==> src/rtl/pid_cfg_loader.sv <==
// ============================================================================
// pid_cfg_loader : parses SYNC/ADDR/DATA/CSUM byte frames into PID register writes
// Rev 1.0
// ============================================================================
`default_nettype none

module pid_cfg_loader #(
  parameter int unsigned D_WIDTH     = 16,
  parameter int unsigned NUM_REGS    = 4,
  parameter logic [7:0]  SYNC_BYTE   = 8'hA5,
  parameter int unsigned TIMEOUT_CYC = 1000
) (
  input  logic               clock,
  input  logic               reset,
  input  logic [7:0]         in_data,
  input  logic               in_valid,
  output logic               in_ready,
  output logic               write_enable,
  output logic [D_WIDTH-1:0] reg_addr,
  output logic [D_WIDTH-1:0] reg_data,
  output logic [7:0]         wr_count,
  output logic               err_pulse,
  output logic [1:0]         err_code
);

  localparam int unsigned DB    = D_WIDTH / 8;
  localparam int unsigned IDX_W = (DB > 1) ? $clog2(DB) : 1;
  localparam logic [IDX_W-1:0] IDX_LAST = IDX_W'(DB - 1);
  localparam logic [15:0]      TMO_LAST = 16'(TIMEOUT_CYC - 1);

  localparam logic [1:0] ERR_CSUM = 2'd1;
  localparam logic [1:0] ERR_ADDR = 2'd2;
  localparam logic [1:0] ERR_TMO  = 2'd3;

  typedef enum logic [2:0] {
    HUNT  = 3'd0,
    ADDR  = 3'd1,
    DATA  = 3'd2,
    CSUM  = 3'd3,
    WRITE = 3'd4
  } state_t;

  state_t             state_q, state_d;
  logic [IDX_W-1:0]   idx_q, idx_d;
  logic [7:0]         addr_q, addr_d;
  logic [D_WIDTH-1:0] shadow_q, shadow_d;
  logic [7:0]         csum_q, csum_d;
  logic [15:0]        tmo_q, tmo_d;
  logic               in_ready_q, in_ready_d;
  logic               we_n_q, we_n_d;
  logic [D_WIDTH-1:0] reg_addr_q, reg_addr_d;
  logic [D_WIDTH-1:0] reg_data_q, reg_data_d;
  logic [7:0]         wr_count_q, wr_count_d;
  logic               err_pulse_q, err_pulse_d;
  logic [1:0]         err_code_q, err_code_d;
  logic               xfer;

  assign xfer = in_valid & in_ready_q;

  always_comb begin
    state_d     = state_q;
    idx_d       = idx_q;
    addr_d      = addr_q;
    shadow_d    = shadow_q;
    csum_d      = csum_q;
    tmo_d       = tmo_q;
    we_n_d      = 1'b1;
    reg_addr_d  = reg_addr_q;
    reg_data_d  = reg_data_q;
    wr_count_d  = wr_count_q;
    err_pulse_d = 1'b0;
    err_code_d  = err_code_q;

    case (state_q)
      HUNT: begin
        tmo_d = '0;
        if (xfer && in_data == SYNC_BYTE) state_d = ADDR;
      end
      ADDR, DATA, CSUM: begin
        if (xfer) begin
          tmo_d = '0;
          case (state_q)
            ADDR: begin
              addr_d  = in_data;
              csum_d  = in_data;
              idx_d   = '0;
              state_d = DATA;
            end
            DATA: begin
              shadow_d = (shadow_q << 8) | D_WIDTH'(in_data);
              csum_d   = csum_q ^ in_data;
              if (idx_q == IDX_LAST) state_d = CSUM;
              else                   idx_d   = idx_q + 1'b1;
            end
            default: begin
              // Checksum is judged before the address range.
              if (in_data != csum_q) begin
                err_pulse_d = 1'b1;
                err_code_d  = ERR_CSUM;
                state_d     = HUNT;
              end else if ({24'd0, addr_q} >= NUM_REGS) begin
                err_pulse_d = 1'b1;
                err_code_d  = ERR_ADDR;
                state_d     = HUNT;
              end else begin
                we_n_d      = 1'b0;
                reg_addr_d  = D_WIDTH'(addr_q);
                reg_data_d  = shadow_q;
                wr_count_d  = wr_count_q + 8'd1;
                state_d     = WRITE;
              end
            end
          endcase
        end else if (tmo_q == TMO_LAST) begin
          tmo_d       = '0;
          err_pulse_d = 1'b1;
          err_code_d  = ERR_TMO;
          state_d     = HUNT;
        end else begin
          tmo_d = tmo_q + 16'd1;
        end
      end
      default: begin
        tmo_d   = '0;
        state_d = HUNT;
      end
    endcase

    // The write cycle is the only non-reset cycle that refuses bytes.
    in_ready_d = (state_d != WRITE);
  end

  always_ff @(posedge clock or posedge reset) begin
    if (reset) begin
      state_q     <= HUNT;
      idx_q       <= '0;
      addr_q      <= '0;
      shadow_q    <= '0;
      csum_q      <= '0;
      tmo_q       <= '0;
      in_ready_q  <= 1'b0;
      we_n_q      <= 1'b1;
      reg_addr_q  <= '0;
      reg_data_q  <= '0;
      wr_count_q  <= '0;
      err_pulse_q <= 1'b0;
      err_code_q  <= '0;
    end else begin
      state_q     <= state_d;
      idx_q       <= idx_d;
      addr_q      <= addr_d;
      shadow_q    <= shadow_d;
      csum_q      <= csum_d;
      tmo_q       <= tmo_d;
      in_ready_q  <= in_ready_d;
      we_n_q      <= we_n_d;
      reg_addr_q  <= reg_addr_d;
      reg_data_q  <= reg_data_d;
      wr_count_q  <= wr_count_d;
      err_pulse_q <= err_pulse_d;
      err_code_q  <= err_code_d;
    end
  end

  assign in_ready     = in_ready_q;
  assign write_enable = we_n_q;
  assign reg_addr     = reg_addr_q;
  assign reg_data     = reg_data_q;
  assign wr_count     = wr_count_q;
  assign err_pulse    = err_pulse_q;
  assign err_code     = err_code_q;

endmodule

`default_nettype wire
==> config.mk <==
export PLATFORM = asap7
export DESIGN_NAME = pid_cfg_loader
export DESIGN_NICKNAME = d
export VERILOG_FILES = /design/src/rtl/pid_cfg_loader.sv
export SDC_FILE = /design/constraint.sdc
export NUM_CORES = 1
export LEC_CHECK = 0
export ABC_AREA = 1
export BUFFER_PORTS_ARGS = -buffer_cell BUFx2_ASAP7_75t_R
export CORE_MARGIN = 0.75
export CORE_UTILIZATION = 50
export CORNER = BC
export DETAILED_ROUTE_END_ITERATION = 12
export MAX_ROUTING_LAYER = M5
export PLACE_DENSITY = 0.71
export SYNTH_ARGS = -nofsm -noshare
export SYNTH_HDL_FRONTEND = slang
export SYNTH_SLANG_ARGS = --single-unit
==> constraint.sdc <==
# times in ps, capacitances in fF
create_clock -name clock -period 330 [get_ports clock]
set_input_delay 66 -clock clock [delete_from_list [all_inputs] [get_ports clock]]
set_output_delay 66 -clock clock [all_outputs]
set_load 1 [all_outputs]
==> results.toml, run 1 <==
[outcome]
status = "complete, no violations"

[sta]
tns_ps = 0
hold_violations = 0
finClkSkew_ps = 3.73
worst_slew_pin_slew_ps = 122
grt_setup_unrepaired = "false"
period_share_pct = 74.9
relSlewSlack_pct = 61.9
setup_violations = 0
max_freq_mhz = 4050
report.final.slew_viol_count = 0
period_minus_slack_ps = 247

[die]
fp.dieH_microns = 13.9
initial_core_util_pct = 51.2
core_area_sq_um = 151
die_area_sq_um = 194
rows = 45
num_io_pins = 56
fp.dieW_microns = 13.9

[logic_synthesis]
synth_area_sq_um = 77.2
syn-instance-count = 521
ys_warn_count = 1
synth_seq_cells = 89
synth-main-ff-cell = "DFFASRHQNx1"
synthDominantCellAreaShare_pct = 43.7
synthArstFlopShare_pct = 100
synth.distinct_cells = 39
yosysTopAreaCell = "DFFASRHQNx1"
seq_area_frac_synth_pct = 43.7
synth.avg_cell_area_sq_um = 0.148
synth.area.top_cells = "DFFASRHQNx1, NOR2x1, INVx1"
synth.most_common_cell = "DFFASRHQNx1"
synthTopCellsByCount = "DFFASRHQNx1, INVx1, NOR2x1, AO21x1, NAND2x1"

[drt]
wl_m2_microns = 449
antenna_left = 0
routedWlPerCell_microns = 1.58
drc = 0
dr.pass1.iters = 3
routed-wl-m3_microns = 601
routed_wl_microns = 1180
vias = 4465
wl_m4_microns = 84
via_per_inst = 5.97
drtIter0Drc = 98

[worst_setup_path]
required_ps = 366
crit_arrival_ps = 283
critPathCaptureType = "register"
criticalPathCategory = "reg -> reg"
start_kind = "register"
critPathMaxFanout = 25

[pwr]
p_leak_nw = 40.1
peakVddDrop_mv = 2.34
p_per_area_nw_per_um2 = 7430

[clock_network]
htreeDepth = 3
cts_setup_buffers = 0
cts_buffer_depth = 2
cts_buffers = 9
ctsResizeCount = 0
clk_pin_slew_worst_paths_ps = 21
insertion_delay_ps = 49
cts-hold-fix-buffers = 0
cts_tree = "done"
cts.sinks = 89
cts-root-buf = "BUFx4"

[global_routing]
grt.overflow.total = 0
grt-busiest-layer = "M2"
grt_pass1_vias = 4346
grtUsagem4_pct = 2.02
grt_pass1_wl_microns = 2000
m2_usage_pct = 17.5
use_m3_pct = 16.2
grt_max_degree = 42
track_usage_pct = 10.4

[hold_path]
worstHoldPathType = "in -> async"

[placed_design]
hpwlAfterDp_microns = 860
place_congestion = 0.586
portBuffers = 47

[layout]
final_nets = 664
utilization_pct = 57.0
drive_gt1_share_pct = 24.6
diodes = 0
nFillCells = 790
area_delta_synth_final_pct = 11.4

[job]
maxCapViolations = 0
through the flow:
step | cells | power (mW) | cell area (sq um) | setup slack, ps | hold slack [ps]
3_5_place_dp | 732 | 0.410 | 84.5 | 86.3 | 39.7
2_1_floorplan | 616 | 0.398 | 81.4 | 30.8 | 36.8
3_3_place_gp | 732 | 0.409 | 84.5 | 89.2 | 38.4
6_report | 748 | 0.639 | 86.1 | 82.8 | 29.9
4_1_cts | 748 | 0.642 | 86.1 | 97.2 | 29.1
5_1_grt | 748 | 0.660 | 86.1 | 82.0 | 28.1
state kept, by name (all words and copies together) (netlist names):
| register | cells |
|---|---|
| reg_data | 16 |
| reg_addr | 8 |
| addr_q | 8 |
| write_enable | 1 |
| state_q | 3 |
| err_code | 2 |
| tmo_q | 16 |
| wr_count | 8 |
| shadow_q | 16 |
| csum_q | 8 |
| idx_q | 1 |
| err_pulse | 1 |
| in_ready | 1 |
path summary, 6_finish.rpt:
kind	slack (ps)	cells after the start	start	endpoint
setup / recovery	83	5	state_q[0]$_DFF_PP0_	reg_addr[1]$_DFFE_PP0P_
hold / removal	30	2	reset	wr_count[2]$_DFFE_PP0P_
setup reg to reg	83	5	state_q[0]$_DFF_PP0_	reg_addr[1]$_DFFE_PP0P_
hold reg to reg	39	1	err_code[0]$_DFFE_PP0P_	err_code[0]$_DFFE_PP0P_
max in group asynchronous	221	3	reset	idx_q$_DFFE_PP0P_
min in group clock	36	2	in_data[5]	shadow_q[5]$_DFFE_PP0P_
cells by family (layout without fill, tap and decap cells):
family | Yosys count | after routing | synth area share (%)
AOI/OAI and AO/OA | 100 | 100 | 13.4
buffers and inverters | 117 | 159 | 9.89
xor gates and xnor gates | 26 | 26 | 5.42
and+or+nand+nor | 187 | 187 | 27.5
other | 2 | 97 | 0.113
DFF | 89 | 89 | 43.7
worst max-delay path: stages, from the launching register on:
cell,delay (ps)
DFFASRHQNx1,61
INVx1,19
AND3x4,35
INVx4,51
NOR3x1,29
NOR2x1,11
area by class of cell:
| class | instances | area (sq um) | share of cell area [%] |
|---|---|---|---|
| Multi-Input combinational cell | 313 | 35.8 | 41.6 |
| Sequential cell | 89 | 33.7 | 39.2 |
| Inverter | 92 | 4.27 | 4.96 |
| Tie cell | 97 | 4.24 | 4.93 |
| Timing Repair Buffer | 51 | 3.83 | 4.46 |
| Tap cell | 90 | 2.62 | 3.05 |
| Clock buffer | 12 | 1.24 | 1.44 |
| Clock inverter | 4 | 0.335 | 0.390 |
layout by cell type, fill, tap and decap left out, types with 10 or more instances in the layout:
cell type    count
AOI21x1         26
OAI21x1         21
XOR2x2          17
TIEHIx1         89
NOR3x1          10
BUFx2           49
NOR2x1          80
NOR2x2          14
INVx1           84
NOR3x2          11
AO21x1          41
AND2x2          15
DFFASRHQNx1     89
NAND2x1         37
routing by layer:
metal	share of wire (%)	vias up
M3	51	182
M6	0	0
M5	3.6	0
M2	38	2493
M7	0	-
M1	-	1743
M4	7.1	47
where the power goes:
group | internal [mW] | leakage (nW) | total [mW] | switching, mW
registers | 0.285 | 9.76 | 0.298 | 0.0123
logic | 0.0434 | 29.2 | 0.104 | 0.0603
clock network | 0.0938 | 1.17 | 0.238 | 0.144
(Power assumes the default switching activity.)
==> run 2: changes to the inputs <==
ABC_AREA = 0   (was 1)
PLACE_DENSITY = 0.72   (was 0.71)
clock period = 230 ps   (was 330 ps; I/O delays follow)
==> run 2 against run 1 <==
Compared with the run above: final cell count fell by 12%; fmax increased by 9.3%; clock power up 66%; sequential share of layout area is 5.0 points higher; register-to-register slack got worse by 79 ps; design area fell by 11%; area after synthesis fell by 18%; synthesized cell count fell by 21%; clock skew shrank 0.16 ps; critical endpoint is now wr_count[7]$_DFFE_PP0P_; largest cell class is now sequential cells; largest power group unchanged; highest routed layer unchanged.
==> results.toml, run 2 <==
[outcome]
status = "complete, no violations"

[die]
num_io_pins = 56
core_area_sq_um = 124
rows = 41
fp.dieH_microns = 12.7
fp.dieW_microns = 12.7
initial_core_util_pct = 51.0
die_area_sq_um = 162

[clock_network]
clk_pin_slew_worst_paths_ps = 20
htreeDepth = 3
cts_buffer_depth = 2
cts_tree = "done"
insertion_delay_ps = 49
cts_buffers = 9
ctsResizeCount = 0
cts-root-buf = "BUFx4"
cts.sinks = 89

[logic_synthesis]
synth.most_common_cell = "DFFASRHQNx1"
synth.area.top_cells = "DFFASRHQNx1, AOI21x1, AND2x2"
synth.distinct_cells = 29
seq_area_frac_synth_pct = 53.5
synthAdderAreaFrac_pct = 0
syn-instance-count = 409
ys_warn_count = 1
synth_area_sq_um = 63.1
synth-main-ff-cell = "DFFASRHQNx1"
synth_seq_cells = 89
yosysTopAreaCell = "DFFASRHQNx1"
synth-xor-area-share_pct = 7.02
synthTopCellsByCount = "DFFASRHQNx1, INVx1, AND2x2, NAND2x1, AOI21x1"
synth.avg_cell_area_sq_um = 0.154
synth-simple-area-share_pct = 20.5
synth_comb_area_leader = "simple AND/OR/NAND/NOR gates"
synthDominantCellAreaShare_pct = 53.5
synthArstFlopShare_pct = 100
synth_compound_area_share_pct = 12.2

[layout]
final_cell_area_sq_um = 76.4
final_nets = 584
nFillCells = 655
area_delta_synth_final_pct = 21.0
diodes = 0
final_cell_mix = "DFFASRHQNx1, TIEHIx1, INVx1"
drive_gt1_share_pct = 31.3

[worst_setup_path]
required_ps = 266
criticalPathCategory = "reg -> reg"
r2r_setup_slack_ps = 4
crit_family = "simple AND/OR/NAND/NOR gates"
start_kind = "register"
crit_chain = "XNOR2x2, OR4x1, OR5x2, OR5x1, XNOR2x2"
critPathCaptureType = "register"
cp_slowest_cell = "DFFASRHQNx1"
critPathMaxStageDelay_ps = 51
crit_start = "csum_q[3]$_DFFE_PP0P_"
critPathMaxFanout = 8
timing.rr.start = "csum_q[3]$_DFFE_PP0P_"
crit_top_cell = "XNOR2x2"
crit_arrival_ps = 262
critPathBufInv = 0

[sta]
setup_violations = 0
hold_violations = 0
finClkSkew_ps = 3.58
report.final.slew_viol_count = 0
worst_slack_ps = 3.82
period_minus_slack_ps = 226
worst_slew_pin_slew_ps = 85.1
max_freq_mhz = 4420
period_share_pct = 98.3
grt_setup_unrepaired = "false"
relSlewSlack_pct = 73.4

[drt]
via_per_inst = 6.16
routedWlPerCell_microns = 1.61
routed_wl_microns = 1060
drtIter0Drc = 103
vias = 4063
drc = 0
dr.pass1.iters = 3
antenna_left = 0

[global_routing]
track_usage_pct = 11.1
grt_pass1_wl_microns = 1790
grt_max_degree = 36
grt_pass1_vias = 3805
grt.overflow.total = 0

[pwr]
power_frac_clock_pct = 30.3
switching_power_mw = 0.407
power_switching_share_pct = 31.2
sequentialPowerShare_pct = 50.2
p_per_area_nw_per_um2 = 17100
p_leak_nw = 41.1
internal_power_mw = 0.899
peakVddDrop_mv = 6.54
p_comb_share_pct = 19.4

[placed_design]
place_congestion = 0.591
dpl_cell_area_sq_um = 74.3
portBuffers = 47
dp_slack_ps = -2.96
hpwlAfterDp_microns = 782

[hold_path]
worstHoldPathType = "in -> async"

[job]
maxCapViolations = 0
[run 2: final cells by class]
cell class                 count  area [sq um]  area share, %
inverter                      60          2.64           3.45
tap                           82          2.39           3.13
timing repair buffer          78          6.37           8.34
tie                           97          4.24           5.55
clock inverter                 4         0.394          0.515
clock buffer                  12          1.56           2.04
multi-input combinational    238          25.1           32.8
sequential                    89          33.7           44.2
[run 2: kinds of logic (layout without fill, tap and decap cells)]
family          count (synthesis)  count (layout)
xor+xnor                       27              27
other cells                     2              97
compound gates                 70              70
simple gates                  141             141
buf+inv                        80             154
flops                          89              89
[run 2: routing by layer]
metal	up-vias	GRT usage (%)	routed length, microns
M1	1548	-	-
M4	37	2.45	93
M6	0	-	0
M5	0	2.82	26
M7	-	-	0
M3	209	16.2	518
M2	2269	20.5	421
[run 2: through the flow]
step	hold WS (ps)	total power, mW	setup TNS, ps	utilization (%)	instances
after detailed placement	39.0	0.923	-19.1	60.0	642
after floorplan	37.5	0.880	0	-	504
after global placement	38.3	0.920	-3.59	60.0	642
after CTS	12.7	1.31	0	61.6	658
final	12.1	1.31	0	61.7	660
after global routing	10.2	1.35	0	61.7	660
[run 2: final timing paths]
kind | cells after the start | to
hold reg to reg | 1 | reg_data[10]$_DFFE_PP0P_
setup reg to reg | 5 | wr_count[7]$_DFFE_PP0P_
setup / recovery | 5 | wr_count[7]$_DFFE_PP0P_
max in group asynchronous | 3 | csum_q[0]$_DFFE_PP0P_
hold / removal | 2 | tmo_q[7]$_DFF_PP0_
min in group clock | 3 | tmo_q[15]$_DFF_PP0_
[run 2: what timing repair did]
item | in CTS | in global routing
endpoints found under the setup margin | 0 | 20
setup buffers | 0 | 2
hold buffers | 0 | 0
[run 2: power groups by stage]
stage / combinational (mW) / sequential [mW] / clock (mW)
6_report: 0.254 / 0.656 / 0.396
5_1_grt: 0.267 / 0.662 / 0.418
4_1_cts: 0.253 / 0.657 / 0.399
3_5_place_dp: 0.252 / 0.671 / 0
3_3_place_gp: 0.250 / 0.671 / 0
2_1_floorplan: 0.215 / 0.664 / 0
